===== config.mk =====
export PLATFORM = ihp-sg13g2
export DESIGN_NAME = dl_tdm_agc_gen2
export DESIGN_NICKNAME = d
export VERILOG_FILES = /design/src/rtl/dl_tdm_agc_gen2.sv
export SDC_FILE = /design/constraint.sdc
export NUM_CORES = 2
export LEC_CHECK = 0
export BUFFER_PORTS_ARGS = -buffer_cell sg13g2_buf_1
export CORE_MARGIN = 20
export CORE_UTILIZATION = 55
export CTS_CLUSTER_SIZE = 4
export DETAILED_ROUTE_END_ITERATION = 16
export PLACE_DENSITY = 0.84
export SYNTH_ARGS = -nofsm -noshare
export SYNTH_HDL_FRONTEND = slang
export SYNTH_SLANG_ARGS = --single-unit

===== constraint.sdc =====
create_clock -name clk_245 -period 5.05 [get_ports clk_245]
set_clock_uncertainty 0.2 [all_clocks]
set_input_delay 0 -clock clk_245 [delete_from_list [all_inputs] [get_ports clk_245]]
set_output_delay 0 -clock clk_245 [all_outputs]
set_load 0.01 [all_outputs]

===== src/rtl/dl_tdm_agc_gen2.sv =====
// -----------------------------------------------------------------------------
// dl_tdm_agc_gen2
// Downlink TDM gain stage. Scales time-interleaved {I,Q} samples of NCH
// antenna carriers by a per-channel unsigned linear gain (unity = 2^FRAC),
// with round-half-up, saturation and a frame-aligned shadow gain update.
//
// Pipeline (fixed 4-cycle latency, input sample -> o_data):
//   S1 input register + gain mux by channel
//   S2 multiply
//   S3 round + shift
//   S4 saturate + output register
//
// Ports:
//   clk_245       datapath clock
//   asy_rst_n     asynchronous reset, active-low
//   i_fram_hd     channel-0 marker, qualified by i_data_valid
//   i_data        {I, Q} two's complement, DW bits each
//   i_data_valid  sample strobe (no back-pressure, full rate)
//   i_gain        target gains, channel k at [k*GW +: GW]
//   i_gain_upd    one-cycle request to adopt i_gain at the next frame head
//   o_fram_hd     frame head aligned with o_data
//   o_data_valid  sample strobe aligned with o_data
//   o_data        scaled {I, Q}; 0 when o_data_valid is low
//   o_ch_idx      channel of o_data; 0 when o_data_valid is low
//   o_sat         I or Q was clipped; 0 when o_data_valid is low
//   o_upd_busy    update pending (FSM in PEND)
//   o_upd_done    pulse aligned with o_fram_hd of first frame on new gains
//   o_sat_cnt     (DL_AGC_SATCNT_EN only) clipped samples in previous frame
//
// Handshake: i_gain_upd is a single-cycle request; o_upd_busy is high from
// the cycle after the request until the cycle after the applying frame head,
// and i_gain must be held stable for that whole window.
//
// Optional feature macro: DL_AGC_SATCNT_EN
// -----------------------------------------------------------------------------
module dl_tdm_agc_gen2 #(
  parameter int NCH  = 8,
  parameter int DW   = 16,
  parameter int GW   = 18,
  parameter int FRAC = GW - 2
) (
  input  logic                   clk_245,
  input  logic                   asy_rst_n,
  input  logic                   i_fram_hd,
  input  logic [2*DW-1:0]        i_data,
  input  logic                   i_data_valid,
  input  logic [NCH*GW-1:0]      i_gain,
  input  logic                   i_gain_upd,
  output logic                   o_fram_hd,
  output logic                   o_data_valid,
  output logic [2*DW-1:0]        o_data,
  output logic [$clog2(NCH)-1:0] o_ch_idx,
  output logic                   o_sat,
  output logic                   o_upd_busy,
  output logic                   o_upd_done
`ifdef DL_AGC_SATCNT_EN
  ,
  output logic [15:0]            o_sat_cnt
`endif
);

  localparam int CW = $clog2(NCH);
  localparam int PW = DW + GW + 1;
  localparam logic [GW-1:0]        UNITY = GW'(1) << FRAC;
  localparam logic signed [PW-1:0] RND   = {{(PW-FRAC){1'b0}}, 1'b1, {(FRAC-1){1'b0}}};
  localparam logic signed [PW-1:0] SMAX  = PW'({1'b0, {(DW-1){1'b1}}});
  localparam logic signed [PW-1:0] SMIN  = ~SMAX;

  typedef enum logic {ST_IDLE, ST_PEND} upd_state_e;

  upd_state_e    state_q;
  logic [GW-1:0] gain_q [NCH];
  logic [CW-1:0] cnt_q, cnt_d, ch_cur;
  logic          apply;
  logic [GW-1:0] gain_sel;

  // cnt_q holds the channel of the most recent valid sample.
  always_comb begin
    ch_cur = '0;
    if (!i_fram_hd && (cnt_q != CW'(NCH-1))) ch_cur = cnt_q + CW'(1);
    cnt_d    = i_data_valid ? ch_cur : cnt_q;
    apply    = (state_q == ST_PEND) && i_data_valid && i_fram_hd;
    // The applying frame-head sample already uses the new gain.
    gain_sel = apply ? i_gain[int'(ch_cur)*GW +: GW] : gain_q[ch_cur];
  end

  // Update FSM and active gain bank.
  always_ff @(posedge clk_245 or negedge asy_rst_n) begin
    if (!asy_rst_n) begin
      state_q <= ST_IDLE;
      for (int k = 0; k < NCH; k++) gain_q[k] <= UNITY;
    end else begin
      case (state_q)
        ST_IDLE: if (i_gain_upd) state_q <= ST_PEND;
        ST_PEND: begin
          // A request while pending is absorbed.
          if (i_data_valid && i_fram_hd) begin
            state_q <= ST_IDLE;
            for (int k = 0; k < NCH; k++) gain_q[k] <= i_gain[k*GW +: GW];
          end
        end
        default: state_q <= ST_IDLE;
      endcase
    end
  end

  assign o_upd_busy = (state_q == ST_PEND);

  // Pipeline registers.
  logic                 s1_vld_q, s1_hd_q, s1_upd_q;
  logic [CW-1:0]        s1_ch_q;
  logic signed [DW-1:0] s1_i_q, s1_q_q;
  logic [GW-1:0]        s1_gain_q;
  logic                 s2_vld_q, s2_hd_q, s2_upd_q;
  logic [CW-1:0]        s2_ch_q;
  logic signed [PW-1:0] s2_pi_q, s2_pq_q;
  logic                 s3_vld_q, s3_hd_q, s3_upd_q;
  logic [CW-1:0]        s3_ch_q;
  logic signed [PW-1:0] s3_ri_q, s3_rq_q;
  logic                 out_vld_q, out_hd_q, out_done_q, out_sat_q;
  logic [CW-1:0]        out_ch_q;
  logic [2*DW-1:0]      out_data_q;

  logic signed [PW-1:0] mul_i, mul_q, rnd_i, rnd_q;
  logic [DW:0]          sat_i, sat_q;

  // Returns {clip, value}.
  function automatic logic [DW:0] sat_fn(input logic signed [PW-1:0] x);
    logic [DW:0] r;
    if (x > SMAX)      r = {1'b1, SMAX[DW-1:0]};
    else if (x < SMIN) r = {1'b1, SMIN[DW-1:0]};
    else               r = {1'b0, x[DW-1:0]};
    return r;
  endfunction

  // Gain is zero-extended so it is always treated as non-negative.
  assign mul_i = PW'(s1_i_q) * PW'($signed({1'b0, s1_gain_q}));
  assign mul_q = PW'(s1_q_q) * PW'($signed({1'b0, s1_gain_q}));
  assign rnd_i = (s2_pi_q + RND) >>> FRAC;
  assign rnd_q = (s2_pq_q + RND) >>> FRAC;
  assign sat_i = sat_fn(s3_ri_q);
  assign sat_q = sat_fn(s3_rq_q);

  always_ff @(posedge clk_245 or negedge asy_rst_n) begin
    if (!asy_rst_n) begin
      cnt_q      <= '0;
      s1_vld_q   <= 1'b0; s1_hd_q <= 1'b0; s1_upd_q <= 1'b0; s1_ch_q <= '0;
      s1_i_q     <= '0;   s1_q_q  <= '0;   s1_gain_q <= '0;
      s2_vld_q   <= 1'b0; s2_hd_q <= 1'b0; s2_upd_q <= 1'b0; s2_ch_q <= '0;
      s2_pi_q    <= '0;   s2_pq_q <= '0;
      s3_vld_q   <= 1'b0; s3_hd_q <= 1'b0; s3_upd_q <= 1'b0; s3_ch_q <= '0;
      s3_ri_q    <= '0;   s3_rq_q <= '0;
      out_vld_q  <= 1'b0; out_hd_q <= 1'b0; out_done_q <= 1'b0; out_sat_q <= 1'b0;
      out_ch_q   <= '0;   out_data_q <= '0;
    end else begin
      cnt_q      <= cnt_d;
      // S1
      s1_vld_q   <= i_data_valid;
      s1_hd_q    <= i_data_valid & i_fram_hd;
      s1_upd_q   <= apply;
      s1_ch_q    <= ch_cur;
      s1_i_q     <= i_data[2*DW-1:DW];
      s1_q_q     <= i_data[DW-1:0];
      s1_gain_q  <= gain_sel;
      // S2
      s2_vld_q   <= s1_vld_q; s2_hd_q <= s1_hd_q; s2_upd_q <= s1_upd_q; s2_ch_q <= s1_ch_q;
      s2_pi_q    <= mul_i;    s2_pq_q <= mul_q;
      // S3
      s3_vld_q   <= s2_vld_q; s3_hd_q <= s2_hd_q; s3_upd_q <= s2_upd_q; s3_ch_q <= s2_ch_q;
      s3_ri_q    <= rnd_i;    s3_rq_q <= rnd_q;
      // S4: everything but the strobes is forced to 0 on idle cycles.
      out_vld_q  <= s3_vld_q;
      out_hd_q   <= s3_hd_q;
      out_done_q <= s3_upd_q;
      out_ch_q   <= s3_vld_q ? s3_ch_q : '0;
      out_sat_q  <= s3_vld_q & (sat_i[DW] | sat_q[DW]);
      out_data_q <= s3_vld_q ? {sat_i[DW-1:0], sat_q[DW-1:0]} : '0;
    end
  end

  assign o_fram_hd    = out_hd_q;
  assign o_data_valid = out_vld_q;
  assign o_data       = out_data_q;
  assign o_ch_idx     = out_ch_q;
  assign o_sat        = out_sat_q;
  assign o_upd_done   = out_done_q;

`ifdef DL_AGC_SATCNT_EN
  // The frame-head sample itself counts towards the new frame.
  logic [15:0] satcnt_q, satcnt_out_q;
  always_ff @(posedge clk_245 or negedge asy_rst_n) begin
    if (!asy_rst_n) begin
      satcnt_q     <= '0;
      satcnt_out_q <= '0;
    end else if (out_vld_q && out_hd_q) begin
      satcnt_out_q <= satcnt_q;
      satcnt_q     <= {15'd0, out_sat_q};
    end else if (out_vld_q && out_sat_q && (satcnt_q != 16'hFFFF)) begin
      satcnt_q     <= satcnt_q + 16'd1;
    end
  end
  assign o_sat_cnt = satcnt_out_q;
`endif

endmodule


### Word-level counts from Yosys, hierarchy flattened

Cells that the tools add are included.

| word-level totals | value |
|---|---|
| memory bits (read-only) | 0 |
| latch bits | 0 |
| bits in registers | 363 |
| output and inout port bits | 40 |
| bits of input ports | 181 |
| bits in writable memories | 0 |
| logic and storage cells | 73 |
| memories | 0 |

| cells by class | value |
|---|---|
| equality and inequality tests | 1 |
| $lt $le $gt $ge | 5 |
| shift operators | 1 |
| add/sub/neg operators | 3 |
| bitwise logic cells | 5 |
| divide/modulo/power cells | 0 |
| multiplexer cells | 14 |
| multiply operators | 3 |
| reduce and logical (&&, ||, !) cells | 6 |

Operator list:

| cell | number |
|---|---|
| $shiftx 144x9->18 | 1 |
| $add 35x17->35 const B | 2 |
| $mul 16x19->35 | 2 |
| $mux 17 | 4 |
| $bmux 18 s3 | 1 |
| $mux 18 | 3 |
| $gt 19x16->1 const B | 2 |
| $lt 19x16->1 const B | 2 |
| $mux 32 | 1 |
| $mul 3x4->7 const B | 1 |
| $mux 3 | 2 |
| $ge 4x4->1 const B | 1 |
| $logic_and 1x1->1 | 4 |
| $not 3->4 | 1 |
| $add 3x1->3 const B | 1 |
| $ne 3x3->1 const B | 1 |
| $and 1x1->1 | 2 |
| $mux 1 | 2 |
| $pmux 1 s2 | 1 |
| $reduce_and 2->1 | 1 |
| $logic_not 1->1 | 1 |
| $not 1->1 | 1 |
| $or 1x1->1 | 1 |

### Depth between registers and ports, before layout

| depth | value |
|---|---|
| depth in word-level cells | 8 |
| gate-level depth with buffers | 37 |
| gate-level depth less buffers | 26 |

### Worst setup path before layout

No wires, ideal clock.

| timing path | value |
|---|---|
| kind | reg2reg |
| start | reg s1_gain_q[1] |
| end | reg s2_pq_q[31] |
| library setup time | 125 ps |
| data arrival time | 3946 ps |
| path buffers | 8 |
| required time | 4725 ps |
| stages on the path, launching flop included | 35 |
| setup slack | 779 ps |
| period minus slack after synthesis | 4271 ps |
| cells stage by stage | dfrbpq_1 > buf_8 > and2_1 > buf_8 > and3_1 > buf_2 > xnor2_1 > xnor2_1 > xor2_1 > xnor2_1 > xor2_1 > buf_4 > nor3_1 > nor4_1 > a22oi_1 > nor2_2 > buf_8 > nand3_1 > a221oi_1 > or4_1 > and4_1 > buf_4 > a221oi_1 > o21ai_1 > a21oi_2 > buf_8 > o21ai_1 > a21oi_2 > o21ai_1 > buf_2 > nand3_1 > a21oi_2 > mux2_1 > mux2_1 > xnor2_1 |

| on the way | value |
|---|---|
| word-level cells in the longest chain between the ends | 1 |

Ends and longest elaborated chain:

| item | line | RTL |
|---|---|---|
| from (decl) | 113 | `logic [GW-1:0] s1_gain_q;` |
| from (signal assigned) | 164 | `s1_gain_q <= gain_sel;` |
| $mul 16x19->35 | 138 | `assign mul_q = PW'(s1_q_q) * PW'($signed({1'b0, s1_gain_q}));` |
| named net mul_q[31] | 124 | `logic signed [PW-1:0] mul_i, mul_q, rnd_i, rnd_q;` |
| to (signal assigned) | 167 | `s2_pi_q <= mul_i; s2_pq_q <= mul_q;` |
| to (decl) | 116 | `logic signed [PW-1:0] s2_pi_q, s2_pq_q;` |

The timed path passes the listed nets, and every way through them passes these cells.
A chain may end at the register's enable or synchronous reset.

### Final worst setup path

| timing path | value |
|---|---|
| start | reg s1_gain_q[3] |
| end | reg s2_pq_q[31] |

The elaborated chain is that of the path after synthesis.

==> impl_results.md <==
- Total die area: between 150000 and 200000 um^2
- Total track usage: 0.142
- Fill count: approximately 6k
- Initial antenna violation count: 1
- WS Path Type: register to register
- Largest net degree at the start of global routing: 17
- Root buf cell: buf_16
- Netlist cell types: 39
- TritonCTS clock tree: done
- Core area: ~130000 um^2
- Via density: approximately 6.7
- Min-Delay Startpoint: s2_ch_q[1]
- Mapped Nets: between 5k and 6k
- CTS Buf Count: a little over 100
- Register area: between 15000 and 20000 um^2
- Reg clk slew, reported paths: about 0.020 ns
- DR vias: around 41k
- Compound-Gate Fraction of Synth Area: 0.156
- Initial Utilization: 0.557
- PnR worst setup slack: approximately 0.0033 ns
- Pins Over Slew Limit: 0
- Gr ovfl total: 0
- Most frequent CP cell: buf_1
- Avg Cell Area, Syn: approximately 13 um^2
- Quantity of I/O buffers inserted on ports: 220
- DR iter-0 viols: around 3.8k
- First-pass GRT wire length: around 260000 um
- Tmin final: just over 5 ns
- Crit path max-delay family: simple AND/OR/NAND/NOR gates
- Final hold slack: -0.00448 ns
- FF-to-FF setup slack: about 0.0033 ns
- Well Taps: 0
- Die Width: approximately 400 um
- # H-tree levels: 4
- Post-synthesis simple-gate area fraction: 0.251
- Post-Synthesis Cells: around 5.4k
- Row count: 93
- Tightest Pin Transition: 0.474 ns
- Flops & latches, synth: about 330
- Worst R2R End: s2_pq_q[31]
- Worst r2r src: s1_gain_q[3]
- Max-fanout violation count: 1
- Largest family of logic cells by synthesized area: simple AND/OR/NAND/NOR gates
- Reg2Reg Depth: 30
- Worst skew pair latency: 0.36 ns
- Syn. warnings: 1
- Post-synthesis mux area share: 0.0574
- Setup violators final: 0
- Routability-driven placement congestion ratio: between 0.5 and 0.6
- Post-synthesis xor/xnor area fraction: 0.213
- Pre-CTS WS: -0.0136 ns
- Arr. time, crit path: slightly above 5 ns
- Crit-path slowest cell: dfrbpq_1
- Worst setup EP type: register
- Sequential-to-total area share from yosys stat: 0.234
- Failing checks: negative hold slack, max-fanout violations
- WHS Path Cells: 0
- Number of global-route vias before repair: around 37k
- Most common cell after layout, fill and taps aside: nand2_1
- Syn Std Cell Area: between 60000 and 70000 um^2
- Crit path max fanout: 8
- Layout Nets: roughly 6.3k
- Relative slew slack: 0.811
- Total Wirelength: approximately 180000 um
- CTS Buffer Depth: 3
- Fin crit share: 0.999
- DRT antenna net count: 0
- Multi-input logic area: 47400 um^2
- Crit path buf inv count: 5
- CP required: roughly 5.0 ns
- I/O pin count: between 200 and 250
- Worst Hold Path EP: s3_ch_q[1]
- Clock net sink count: 333
- # Max-Cap Violations: 0
- Area Growth Syn to Fin: 17.2%
- CP startpoint kind: register
- Final hold violations: 1
- Largest stage delay on the critical path: 0.30 ns
- Hold crit path type: register to register
- HPWL Detailed: roughly 120000 um
- First-pass DRT Iterations: 5
- Peak Freq: between 150 and 200 MHz
- Share of layout cells above drive strength 1: 0.0470
- Die Ht: about 400 um
- Remaining DRCs: 0
- Status: finished with violations
- Most frequent cells in the layout: nand2_1 (892), xnor2_1 (765), buf_1 (736)
- Wirelength per Cell: 29.4 um
-- worst register-to-register path, delay by kind of cell (launching register included) --
kind / cells / stage delay [ns]
AO/OA/AOI/OAI: 6 / 0.90
XOR/XNOR: 4 / 0.73
buffers and inverters: 5 / 0.76
flip-flops: 1 / 0.30
multiplexers: 2 / 0.31
AND/OR/NAND/NOR: 13 / 1.75
-- cell type report --
type / count / area share
sequential: 333 / 0.200
timing repair buffer: 1177 / 0.146
clock inverter: 2 / 0.000156
clock buffer: 113 / 0.0628
antenna: 2 / 0.000133
multi-input combinational: 4397 / 0.580
inverter: 153 / 0.0102
-- flip-flops by register name (all words and copies together), names as in the netlist, 3 cells and up --
| name | count |
|---|---|
| gain_q | 144 |
| o_data | 32 |
| s2_pi_q | 20 |
| s2_pq_q | 20 |
| s3_ri_q | 19 |
| s3_rq_q | 19 |
| s1_gain_q | 18 |
| s1_i_q | 16 |
| s1_q_q | 16 |
| cnt_q | 3 |
| o_ch_idx | 3 |
| s1_ch_q | 3 |
| s2_ch_q | 3 |
| s3_ch_q | 3 |
-- synth_stat cells --
master	instances	share of area
buf_16	10	0.0065
nor3_1	60	0.0078
nand2b_1	107	0.014
or2_1	119	0.015
buf_2	86	0.011
nor2_2	4	0.00062
or4_1	5	0.0010
and3_1	38	0.0069
inv_2	1	0.00010
nor2b_1	77	0.010
and4_1	12	0.0025
nor2b_2	1	0.00018
buf_8	55	0.019
inv_1	152	0.012
or3_1	30	0.0055
nor3_2	1	0.00023
a21oi_1	295	0.038
a21oi_2	11	0.0023
buf_4	40	0.0083
nor4_2	2	0.00062
xnor2_1	765	0.16
nor4_1	16	0.0025
nor2_1	323	0.034
nand4_1	98	0.015
mux4_1	34	0.019
nand2_2	11	0.0017
a21o_1	115	0.021
a221oi_1	53	0.011
nand3_1	109	0.014
nand2_1	899	0.094
dfrbpq_1	333	0.23
mux2_1	149	0.039
o21ai_1	496	0.065
a22oi_1	118	0.018
nand3b_1	15	0.0027
a21o_2	1	0.00021
and2_1	173	0.023
xor2_1	260	0.054
buf_1	302	0.031
-- kinds of logic after synthesis --
family	count (synthesis)
buf+inv	646
simple gates	2100
compound gates	1089
xor+xnor	1025
flops	333
mux	183
-- routing by layer --
layer	GRT usage	wire length (um)	share of wire	vias to the layer above
Metal2	0.356	84700	0.47	18700
Metal1	-	-	-	19700
Metal5	0	344	0.0019	-
Metal3	0.197	69300	0.38	2900
Metal4	0.0322	27200	0.15	41
-- what timing repair did --
action | 4_1_cts | 5_1_grt
resized for setup | 0 | 99
endpoints found under the hold margin | 217 | 16
setup buffers | 0 | 187
hold buffers | 323 | 16
pin swaps | 1 | 151
endpoints found under the setup margin | 1 | 21
-- worst max path at each step --
| stage | startpoint | end | slack (ns) | cells past startpoint |
|---|---|---|---|---|
| after floorplan | s1_gain_q[1] | s2_pq_q[31] | 0.78 | 34 |
| after global placement | s1_gain_q[3] | s2_pi_q[31] | 0.13 | 29 |
| after detailed placement | s1_gain_q[3] | s2_pi_q[28] | -0.01 | 28 |
| after CTS | s1_gain_q[3] | s2_pi_q[28] | 0.01 | 28 |
| after global routing | s1_q_q[7] | s2_pq_q[31] | -0.29 | 30 |
| final | s1_gain_q[3] | s2_pq_q[31] | 0.003 | 30 |
-- per-stage QoR --
step | std cells | area (um^2) | hold WS, ns | utilization | TNS [ns]
2_1_floorplan | 5376 | 69700 | -0.168 | - | 0
6_report | 6177 | 81700 | -0.00448 | 0.653 | 0
3_5_place_dp | 5534 | 69200 | -0.116 | 0.553 | -0.0241
3_3_place_gp | 5534 | 69200 | -0.115 | 0.553 | 0
4_1_cts | 5972 | 79600 | 0.000482 | 0.637 | 0
5_1_grt | 6176 | 81600 | -0.0384 | 0.653 | -1.21
Power is left out: the tool's default activity adds up to more than one toggle a clock period on the data nets, which glitch-free logic cannot reach.
